===== config.mk =====
export PLATFORM = ihp-sg13g2
export DESIGN_NAME = imem_arbiter
export DESIGN_NICKNAME = d
export VERILOG_FILES = /design/src/rtl/imem_pkg.sv /design/src/rtl/rr_picker.sv /design/src/rtl/imem_arbiter.sv
export SDC_FILE = /design/constraint.sdc
export NUM_CORES = 1
export LEC_CHECK = 0
export BUFFER_PORTS_ARGS = -buffer_cell sg13g2_buf_2
export CAP_MARGIN = 20
export CORE_MARGIN = 17
export CORE_UTILIZATION = 45
export CTS_CLUSTER_DIAMETER = 80
export CTS_CLUSTER_SIZE = 5
export DETAILED_ROUTE_END_ITERATION = 8
export MAX_ROUTING_LAYER = Metal4
export PLACE_DENSITY_LB_ADDON = 0.15
export SYNTH_ARGS = -nofsm -noshare
export SYNTH_HDL_FRONTEND = slang
export SYNTH_SLANG_ARGS = --single-unit

===== constraint.sdc =====
create_clock -name clk -period 1.3 [get_ports clk]
set_clock_uncertainty 0.1 [all_clocks]
set_input_delay 0.13 -clock clk [delete_from_list [all_inputs] [get_ports clk]]
set_output_delay 0.13 -clock clk [all_outputs]
set_load 0.1 [all_outputs]

===== src/rtl/imem_pkg.sv =====
// rtl/imem_pkg.sv - shared constants and FSM encoding for the instruction-memory arbiter
package imem_pkg;

   localparam int IMEM_ADDR_W    = 16;
   localparam int IMEM_DATA_W    = 16;
   localparam int IMEM_NUM_CORES = 4;

   typedef enum logic [1:0] {
      IDLE = 2'd0,
      READ = 2'd1,
      RESP = 2'd2
   } imem_state_t;

endpackage


===== src/rtl/rr_picker.sv =====
// rtl/rr_picker.sv - combinational round-robin winner search starting after the last owner
module rr_picker #(
   parameter int NUM_REQ = 4,
   parameter int IDX_W   = 2
) (
   input  logic [NUM_REQ-1:0] req,
   input  logic [IDX_W-1:0]   last,
   output logic               valid,
   output logic [IDX_W-1:0]   winner,
   output logic [NUM_REQ-1:0] onehot
);

   // scan (last+1) mod N .. last, first set request wins
   always_comb begin
      logic [IDX_W-1:0] cand;
      valid  = 1'b0;
      winner = '0;
      onehot = '0;
      cand   = '0;
      for (int i = 1; i <= NUM_REQ; i++) begin
         cand = IDX_W'((int'(last) + i) % NUM_REQ);
         if (!valid && req[cand]) begin
            valid        = 1'b1;
            winner       = cand;
            onehot[cand] = 1'b1;
         end
      end
   end

endmodule


===== src/rtl/imem_arbiter.sv =====
// rtl/imem_arbiter.sv - round-robin sharing of one instruction RAM read port between cores
module imem_arbiter
   import imem_pkg::*;
#(
   parameter int NUM_CORES = IMEM_NUM_CORES,
   parameter int ADDR_W    = IMEM_ADDR_W,
   parameter int DATA_W    = IMEM_DATA_W
) (
   input  logic                        clk,
   input  logic                        rstn,
   input  logic [NUM_CORES-1:0]        core_req,
   input  logic [NUM_CORES*ADDR_W-1:0] core_addr,
   output logic [NUM_CORES-1:0]        core_gnt,
   output logic [NUM_CORES-1:0]        core_rvalid,
   output logic [DATA_W-1:0]           core_rdata,
   output logic [ADDR_W-1:0]           mem_addr,
   output logic                        mem_rd,
   input  logic [DATA_W-1:0]           mem_data
);

   localparam int IDX_W = (NUM_CORES > 1) ? $clog2(NUM_CORES) : 1;

   imem_state_t           state;
   logic [IDX_W-1:0]      last;
   logic [IDX_W-1:0]      owner;
   logic                  pick_valid;
   logic [IDX_W-1:0]      pick_idx;
   logic [NUM_CORES-1:0]  pick_onehot;
   logic [ADDR_W-1:0]     pick_addr;

   rr_picker #(
      .NUM_REQ (NUM_CORES),
      .IDX_W   (IDX_W)
   ) u_picker (
      .req    (core_req),
      .last   (last),
      .valid  (pick_valid),
      .winner (pick_idx),
      .onehot (pick_onehot)
   );

   // select the winning core's address slice
   always_comb begin
      pick_addr = '0;
      for (int i = 0; i < NUM_CORES; i++) begin
         if (pick_onehot[i]) begin
            pick_addr = core_addr[i*ADDR_W +: ADDR_W];
         end
      end
   end

   // arbitrate -> read -> respond; mem_addr doubles as the latched owner address
   always_ff @(posedge clk or negedge rstn) begin
      if (!rstn) begin
         state       <= IDLE;
         last        <= IDX_W'(NUM_CORES - 1);
         owner       <= '0;
         core_gnt    <= '0;
         core_rvalid <= '0;
         core_rdata  <= '0;
         mem_addr    <= '0;
         mem_rd      <= 1'b0;
      end else begin
         case (state)
            IDLE: begin
               core_rvalid <= '0;
               if (pick_valid) begin
                  owner    <= pick_idx;
                  mem_addr <= pick_addr;
                  core_gnt <= pick_onehot;
                  mem_rd   <= 1'b1;
                  state    <= READ;
               end
            end
            READ: begin
               mem_rd      <= 1'b0;
               core_rdata  <= mem_data;
               core_rvalid <= core_gnt;
               last        <= owner;
               state       <= RESP;
            end
            RESP: begin
               core_rvalid <= '0;
               core_gnt    <= '0;
               state       <= IDLE;
            end
            default: begin
               core_rvalid <= '0;
               core_gnt    <= '0;
               mem_rd      <= 1'b0;
               state       <= IDLE;
            end
         endcase
      end
   end

endmodule


==> results.sh, run 1 <==
export IMPL_drv_fanout=0
export IMPL_reg2reg_to="mem_addr[2]"
export IMPL_critPathSlowestCell="dfrbpq_1"
export IMPL_metal3_wirelength_um=4500
export IMPL_tritoncts="done"
export IMPL_peakVddDrop_mv=13.0
export IMPL_wirelength_um=10200
export IMPL_path_cells="buf_1, a221oi_1, nor2b_2, buf_1, a22oi_1, a22oi_1"
export IMPL_cp_end_kind="register"
export IMPL_place_congestion=0.730
export IMPL_max_freq_mhz=831
export IMPL_maxCapViolations=0
export IMPL_root_buffer="buf_4"
export IMPL_cts_max_level=3
export IMPL_min_to="mem_addr[12]"
export IMPL_critPathTopFamily="buffers and inverters"
export IMPL_clock_latency_ns=0.22
export IMPL_detail_route_antenna_nets=0
export IMPL_antenna_found_initial=0
export IMPL_seq_area_frac_synth_pct=56.1
export IMPL_finalPower_uw=7670
export IMPL_setup_viol=0
export IMPL_path_clk_slew_ns=0.05
export IMPL_fp_coreArea_um2=8620
export IMPL_syn_nets=286
export IMPL_die_h_um=130
export IMPL_hpwl_um=8040
export IMPL_startpoint_type="register"
export IMPL_vias=2175
export IMPL_hold_class="in2reg"
export IMPL_diodes=0
export IMPL_ys_types=25
export IMPL_reg2reg_depth=6
export IMPL_syn_cell_area_um2=4110
export IMPL_power_leakage_uw=0.222
export IMPL_r2r_setup_slack_ns=0.1
export IMPL_postCtsSetupBuffers=0
export IMPL_firstDrtPassIters=4
export IMPL_cts_buffers=9
export IMPL_fill_cells=421
export IMPL_start_util_pct=47.6
export IMPL_io_pins=127
export IMPL_wl_per_cell_um=27.2
export IMPL_holdPathStages=3
export IMPL_placed_cells=343
export IMPL_rsz0062_at_grt="no"
export IMPL_wl_metal4_um=201
export IMPL_final_cell_mix="buf_2 (136), dfrbpq_1 (46), a22oi_1 (37)"
export IMPL_synth_top_area_cell="dfrbpq_1"
export IMPL_grt_overflow_total=0
export IMPL_slew_violations=0
export IMPL_cts_sink_count=47
export IMPL_die_area_um2=16800
export IMPL_clock_path_buffers=2
export IMPL_n_tap_cell=0
export IMPL_row_count=24
export IMPL_min_period_ns=1.20
export IMPL_synth_avg_cell_area_um2=20.5
export IMPL_r2r_start="last[1]"
export IMPL_instances_no_fill=377
export IMPL_critical_path_max_stage_delay_ns=0.24
export IMPL_post_route_drc_count=0
export IMPL_fin_crit_sh_pct=92.6
export IMPL_drtIter0Drc=114
export IMPL_setup_tns_ns=0
export IMPL_layout_commonest_cell="buf_2"
export IMPL_cp_arrival_ns=1.20
export IMPL_wl_metal2_um=5550
export IMPL_path_class="reg2reg"
export IMPL_tightestPinTransition_ns=0.293
export IMPL_holdWs_ns=0.0138
export IMPL_yosysWarnings=1
export IMPL_nets=464
export IMPL_dieWidth_um=130
export IMPL_via_per_inst=5.77
export IMPL_grt_max_degree=9
export IMPL_netlist_instances=200
export IMPL_netlist_top_cells_area="dfrbpq_1 (56%), a22oi_1 (9.8%), mux2_1 (7.5%), a221oi_1 (6.7%), buf_8 (4.6%)"
export IMPL_status="completed"
export IMPL_cellPowerDensity_nw_per_um2=1330
export IMPL_yosys_register_bits=47
export IMPL_critPathBufInv=2
export IMPL_cp_max_fo=8
export IMPL_hp_start="core_addr[28]"
export IMPL_relSlewSlack_pct=88.3
export IMPL_synthToLayoutAreaGrowth_pct=40.8
export IMPL_grt_use_total_pct=11.6
export IMPL_synth_top_area_share_pct=56.1
export IMPL_grt_pass1_vias=2315
export IMPL_drive_gt1_share_pct=41.9
export IMPL_grt_pass1_wl_um=15100
export IMPL_port_buffers=126
export IMPL_required_ns=1.30
export IMPL_hold_viol=0
## synthesized netlist by cell type
cell      instances
mux2_1           17
nand2_2           1
nor2_1            7
a22oi_1          37
a21oi_1           4
a21oi_2           2
a21o_1            3
buf_1             1
nor2_2            1
nor3_1            3
dfrbpq_1         47
and2_1            5
a221oi_1         19
nand2_1           1
buf_8             8
nor2b_1           2
inv_1            23
nand3_1           3
inv_2             1
o21ai_1           4
buf_16            1
buf_2             3
nand2b_1          3
buf_4             1
nor2b_2           3
## final cells by class
| cell class | count | area (µm²) | share of cell area, % |
|---|---|---|---|
| Multi-Input combinational cell | 115 | 1390 | 24.0 |
| Inverter | 24 | 134 | 2.32 |
| Clock buffer | 9 | 131 | 2.26 |
| Sequential cell | 47 | 2300 | 39.8 |
| Clock inverter | 1 | 5.44 | 0.0941 |
| Timing Repair Buffer | 181 | 1820 | 31.4 |
## power breakdown
group	switching (µW)	internal, µW	total (µW)
Combinational	2900	1080	3980
Sequential	242	2910	3150
Clock	287	256	544
Total	3420	4240	7670
## worst max path at each step
| stage | startpoint | endpoint | cells past startpoint |
|---|---|---|---|
| 2_1_floorplan | last[1] | mem_addr[0] | 7 |
| 3_3_place_gp | core_req[3] | mem_addr[4] | 7 |
| 3_5_place_dp | last[1] | mem_addr[14] | 7 |
| 4_1_cts | last[0] | mem_addr[10] | 6 |
| 5_1_grt | last[1] | mem_addr[0] | 6 |
| 6_report | last[1] | mem_addr[2] | 6 |
## worst register-to-register path: stages (launching register included)
cell and delay (ns):
dfrbpq_1 0.24, buf_1 0.16, a221oi_1 0.12, nor2b_2 0.09, buf_1 0.19, a22oi_1 0.10
a22oi_1 0.08
## flip-flops by register name (all words and copies together) (netlist names)
name,count
core_rdata,16
mem_addr,16
core_gnt,4
core_rvalid,4
last,2
owner,2
state,2
mem_rd,1
## cells by family after synthesis
group                  share of synthesized area [%]
DFF                                             56.1
AOI/OAI and AO/OA                               19.9
buffers and inverters                           10.1
muxes                                           7.51
and+or+nand+nor                                 6.41
## through the flow
step / instance area (µm²) / setup slack, ns / utilization, %
floorplan: 4110 / 0.217 / -
global placement: 5250 / 0.101 / 60.9
detailed placement: 5250 / 0.0883 / 60.9
CTS: 5660 / 0.0838 / 65.7
global route: 5780 / 0.0108 / 67.1
finish: 5780 / 0.0961 / 67.1
## routing by layer
metal	vias up	part of all wire [%]	GRT usage, %
Metal5	-	0	-
Metal4	0	2.0	0.172
Metal2	1000	54	21.1
Metal1	1135	-	-
Metal3	40	44	13.0
## repair_timing
item,CTS,global route
endpoints found under the hold margin,17,7
endpoints found under the setup margin,0,3
gates resized for setup,0,3
hold buffers,17,7
(Power assumes the default switching activity.)
==> run 2, diff against run 1 <==
CORE_UTILIZATION = 30   (was 45)
RECOVER_POWER = 50   (was not set)
==> run 2 against run 1 <==
Net effect: sequential power is essentially flat; critical path type unchanged; flip-flop and latch count is the same; clock-buffer cell count is the same; highest routed layer unchanged; fmax grew 4.2%; non-clock buffer count grew 4; core utilization shrank 23 points; power shrank 0.25%.
==> results.sh, run 2 (synthesis results as in run 1) <==
export IMPL_status="completed"
export IMPL_tritoncts="done"
export IMPL_post_route_drc_count=0
export IMPL_maxCapViolations=0
export IMPL_swShare_pct=44.8
export IMPL_grt_pass1_vias=2429
export IMPL_vias=2107
export IMPL_grt_overflow_total=0
export IMPL_required_ns=1.30
export IMPL_firstDrtPassIters=4
export IMPL_root_buffer="buf_4"
export IMPL_switchingPower_uw=3430
export IMPL_clock_path_buffers=2
export IMPL_fp_coreArea_um2=13200
export IMPL_path_clk_slew_ns=0.05
export IMPL_diodes=0
export IMPL_clock_latency_ns=0.22
export IMPL_hold_class="in2reg"
export IMPL_cts_max_level=3
export IMPL_clkPwrFrac_pct=7.3
export IMPL_via_per_inst=5.53
export IMPL_seqPwrFrac_pct=41.1
export IMPL_fill_cells=826
export IMPL_comb_power_share_pct=51.6
export IMPL_wirelength_um=10600
export IMPL_io_pins=127
export IMPL_finalPower_uw=7650
export IMPL_cp_end_kind="register"
export IMPL_cts_buffers=9
export IMPL_post_dp_cell_area_um2=5290
export IMPL_port_buffers=126
export IMPL_grt_max_degree=9
export IMPL_cp_arrival_ns=1.16
export IMPL_die_area_um2=22800
export IMPL_fin_crit_sh_pct=88.9
export IMPL_relSlewSlack_pct=82.7
export IMPL_start_util_pct=31.1
export IMPL_peakVddDrop_mv=9.96
export IMPL_hold_viol=0
export IMPL_n_tap_cell=0
export IMPL_place_congestion=0.689
export IMPL_final_cell_mix="buf_2 (121), dfrbpq_1 (45), a22oi_1 (37)"
export IMPL_wl_per_cell_um=27.9
export IMPL_tightestPinTransition_ns=0.435
export IMPL_dieWidth_um=151
export IMPL_p_int_uw=4220
export IMPL_holdPathStages=3
export IMPL_rsz0062_at_grt="no"
export IMPL_drive_gt1_share_pct=37.5
export IMPL_power_leakage_uw=0.500
export IMPL_path_class="reg2reg"
export IMPL_hpwl_um=8360
export IMPL_drv_fanout=0
export IMPL_cellPowerDensity_nw_per_um2=1320
export IMPL_nets=468
export IMPL_row_count=30
export IMPL_cp_max_fo=8
export IMPL_setup_viol=0
export IMPL_min_period_ns=1.16
export IMPL_drtIter0Drc=94
export IMPL_max_freq_mhz=866
export IMPL_detail_route_antenna_nets=0
export IMPL_grt_use_total_pct=8.86
export IMPL_die_h_um=151
export IMPL_synthToLayoutAreaGrowth_pct=41.2
export IMPL_startpoint_type="register"
export IMPL_largestRegisters="core_rdata x16, mem_addr x16"
export IMPL_layout_commonest_cell="buf_2"
export IMPL_reg2reg_depth=6
export IMPL_setup_tns_ns=0
export IMPL_stdcell_area_um2=5800
export IMPL_grt_pass1_wl_um=16000
export IMPL_slew_violations=0
export IMPL_cts_sink_count=47
export IMPL_antenna_found_initial=0
run 2: area by class of cell:
class | count | area (µm²) | area share, %
sequential | 47 | 2310 | 39.8
timing repair buffer | 185 | 1840 | 31.7
multi-input combinational | 115 | 1390 | 24.0
clock buffer | 9 | 131 | 2.25
inverter | 24 | 131 | 2.25
clock inverter | 1 | 5.44 | 0.0939
run 2: final timing paths:
| path | from | end | slack, ns |
|---|---|---|---|
| min in group asynchronous | rstn | mem_addr[3] | 0.14 |
| worst max register to register | last[1] | mem_addr[13] | 0.14 |
| max in group asynchronous | rstn | core_rdata[14] | 0.52 |
| worst min-delay path | core_addr[57] | mem_addr[9] | 0.02 |
| worst min register to register | owner[0] | last[0] | 0.18 |
| worst max-delay path | last[1] | mem_addr[13] | 0.14 |
run 2: worst max-delay path, cell delays in order (launching register included):
cell      delay, ns
dfrbpq_2       0.23
inv_1          0.09
o21ai_1        0.13
a21oi_2        0.11
buf_8          0.13
a221oi_1       0.16
a22oi_1        0.08
run 2: what timing repair did:
action,in CTS,in global routing
gates resized for setup,0,2
endpoints found under the setup margin,0,6
hold buffers,23,3
setup buffers,0,0
endpoints found under the hold margin,23,3
run 2: power by group through the flow:
stage	combinational [µW]	clock, µW	sequential (µW)
finish	3940	560	3150
global route	4180	650	3210
CTS	4020	591	3150
detailed placement	3980	0	3160
global placement	3980	0	3160
floorplan	1260	0	5110
run 2: through the flow:
stage / instances / hold WS [ns] / utilization (%) / worst slack (ns)
after detailed placement: 345 / 0.176 / 40.0 / 0.0689
after CTS: 378 / 0.000304 / 43.8 / 0.0772
final: 381 / 0.0217 / 43.8 / 0.145
after global placement: 345 / 0.175 / 40.0 / 0.0666
after floorplan: 200 / 0.127 / - / 0.217
after global routing: 381 / 0.00214 / 43.8 / 0.0470
run 2: layer usage:
layer   wire (µm)  up-vias  share of wire, %  global-route usage, %
Metal2       5210      948                49                   14.2
Metal5          0        -                 0                      -
Metal4         81        0              0.76                      0
Metal1          -     1145                 -                      -
Metal3       5340       14                50                   11.6
==> run 3, diff against run 2 <==
CORE_ASPECT_RATIO = 1.4   (was not set)
==> run 3 against run 2 <==
Net effect: final cell count grew 3.1%; first-iteration DRC count grew 1.1%; die area grew 0.50%; non-clock buffer count grew 12; sequential power is essentially flat; largest power group unchanged.
==> results.sh, run 3 (synthesis results as in run 1) <==
export IMPL_setup_viol=0
export IMPL_cts_buffers=9
export IMPL_grt_pass1_vias=2329
export IMPL_diodes=0
export IMPL_n_tap_cell=0
export IMPL_cp_max_fo=8
export IMPL_antenna_found_initial=0
export IMPL_r2r_start="last[0]"
export IMPL_wl_per_cell_um=27.3
export IMPL_maxCapViolations=0
export IMPL_via_per_inst=5.55
export IMPL_row_count=36
export IMPL_relSlewSlack_pct=83.0
export IMPL_startpoint_type="register"
export IMPL_cellPowerDensity_nw_per_um2=1290
export IMPL_fp_coreArea_um2=13400
export IMPL_nets=480
export IMPL_use_metal4_pct=0
export IMPL_register_area_um2=2300
export IMPL_die_h_um=172
export IMPL_status="completed"
export IMPL_reg2reg_to="mem_addr[11]"
export IMPL_slew_violations=0
export IMPL_r2r_setup_slack_ns=0.12
export IMPL_min_to="mem_addr[12]"
export IMPL_drive_gt1_share_pct=34.9
export IMPL_multi_input_area_um2=1390
export IMPL_layout_commonest_cell="buf_2"
export IMPL_place_congestion=0.667
export IMPL_grt_pass1_wl_um=16000
export IMPL_die_area_um2=22900
export IMPL_stdcell_area_um2=5970
export IMPL_fin_crit_sh_pct=90.5
export IMPL_hp_start="core_addr[28]"
export IMPL_busiest_layer="Metal2"
export IMPL_hold_class="in2reg"
export IMPL_path_clk_slew_ns=0.05
export IMPL_drv_fanout=0
export IMPL_wirelength_um=10700
export IMPL_tightestPinTransition_ns=0.426
export IMPL_min_period_ns=1.18
export IMPL_cp_arrival_ns=1.18
export IMPL_tritoncts="done"
export IMPL_required_ns=1.30
export IMPL_drtIter0Drc=95
export IMPL_critPathBufInv=1
export IMPL_reg2reg_depth=6
export IMPL_final_cell_mix="buf_2 (116), dfrbpq_1 (47), buf_1 (42)"
export IMPL_use_metal2_pct=17.2
export IMPL_holdPathStages=3
export IMPL_start_util_pct=30.7
export IMPL_path_class="reg2reg"
export IMPL_largestRegisters="core_rdata x16, mem_addr x16"
export IMPL_post_dp_cell_area_um2=5300
export IMPL_clock_path_buffers=2
export IMPL_setup_tns_ns=0
export IMPL_vias=2181
export IMPL_grt_use_total_pct=9.09
export IMPL_critPathTopFamily="compound AO/OA/AOI/OAI gates"
export IMPL_cp_end_kind="register"
export IMPL_dieWidth_um=133
export IMPL_critical_path_max_stage_delay_ns=0.24
export IMPL_max_freq_mhz=850
export IMPL_port_buffers=126
export IMPL_grt_overflow_total=0
export IMPL_rsz0062_at_grt="no"
export IMPL_power_leakage_uw=0.502
export IMPL_io_pins=127
export IMPL_grtUsagemetal3_pct=9.80
export IMPL_path_cells="nand2_2, a221oi_1, nor2b_2, buf_1, a22oi_1, a22oi_1"
export IMPL_root_buffer="buf_4"
export IMPL_cts_sink_count=47
export IMPL_detail_route_antenna_nets=0
export IMPL_critPathSlowestCell="dfrbpq_1"
export IMPL_firstDrtPassIters=4
export IMPL_synthToLayoutAreaGrowth_pct=45.4
export IMPL_hold_viol=0
export IMPL_hpwl_um=8450
export IMPL_grt_max_degree=9
export IMPL_post_route_drc_count=0
export IMPL_cp_depth=6
export IMPL_cts_max_level=3
export IMPL_clock_latency_ns=0.22
export IMPL_peakVddDrop_mv=9.18
export IMPL_critPathMostFrequentCell="a22oi_1"
export IMPL_fill_cells=820
[run 3: cell types whose count changed in the layout (fill, tap and decap cells not counted), moves of 2 or more]
cell / delta
buf_8: +2
dlygate4sd3_1: +8
buf_2: -5
buf_1: +8
dfrbpq_1: +2
dfrbpq_2: -2
[run 3: worst max-delay path by stage]
stage                   end   startpoint
2_1_floorplan   mem_addr[0]      last[1]
3_3_place_gp   mem_addr[13]  core_req[3]
3_5_place_dp   mem_addr[13]  core_req[3]
4_1_cts         mem_addr[0]      last[1]
5_1_grt        mem_addr[11]      last[0]
6_report       mem_addr[11]      last[0]
[run 3: layer usage]
metal	vias to the layer above	routed length (µm)
Metal1	1173	-
Metal5	-	0
Metal2	960	6060
Metal4	0	229
Metal3	48	4440
[run 3: final cells by class]
cell class | count | area share (%)
Timing Repair Buffer | 197 | 33.7
Sequential cell | 47 | 38.6
Multi-Input combinational cell | 115 | 23.3
Clock inverter | 1 | 0.0912
Inverter | 24 | 2.19
Clock buffer | 9 | 2.19
[run 3: tightest hold or removal path, cell delays in order]
cell,delay [ns]
buf_2,0.06
a22oi_1,0.06
a22oi_1,0.06
[run 3: where the power goes]
part / internal, µW / switching, µW
Clock: 257 / 297
Sequential: 2900 / 215
Combinational: 1100 / 2910
Total: 4260 / 3420
[run 3: metrics by stage]
stage / setup slack, ns / utilization (%) / instances / total power (µW) / hold WS [ns]
after floorplan: 0.217 / - / 200 / 6360 / 0.127
after global placement: 0.0598 / 39.6 / 347 / 7170 / 0.160
after detailed placement: 0.0551 / 39.6 / 347 / 7170 / 0.168
after CTS: 0.0608 / 44.2 / 387 / 7800 / 0.000255
after global routing: 0.00558 / 44.6 / 393 / 8070 / 0.00387
final: 0.124 / 44.6 / 393 / 7680 / 0.0178
[run 3: timing repair]
item                                    4_1_cts  5_1_grt
setup buffers                                 0        2
hold buffers                                 30        4
resized for setup                             0        2
endpoints found under the hold margin        29        4
endpoints found under the setup margin        0       12
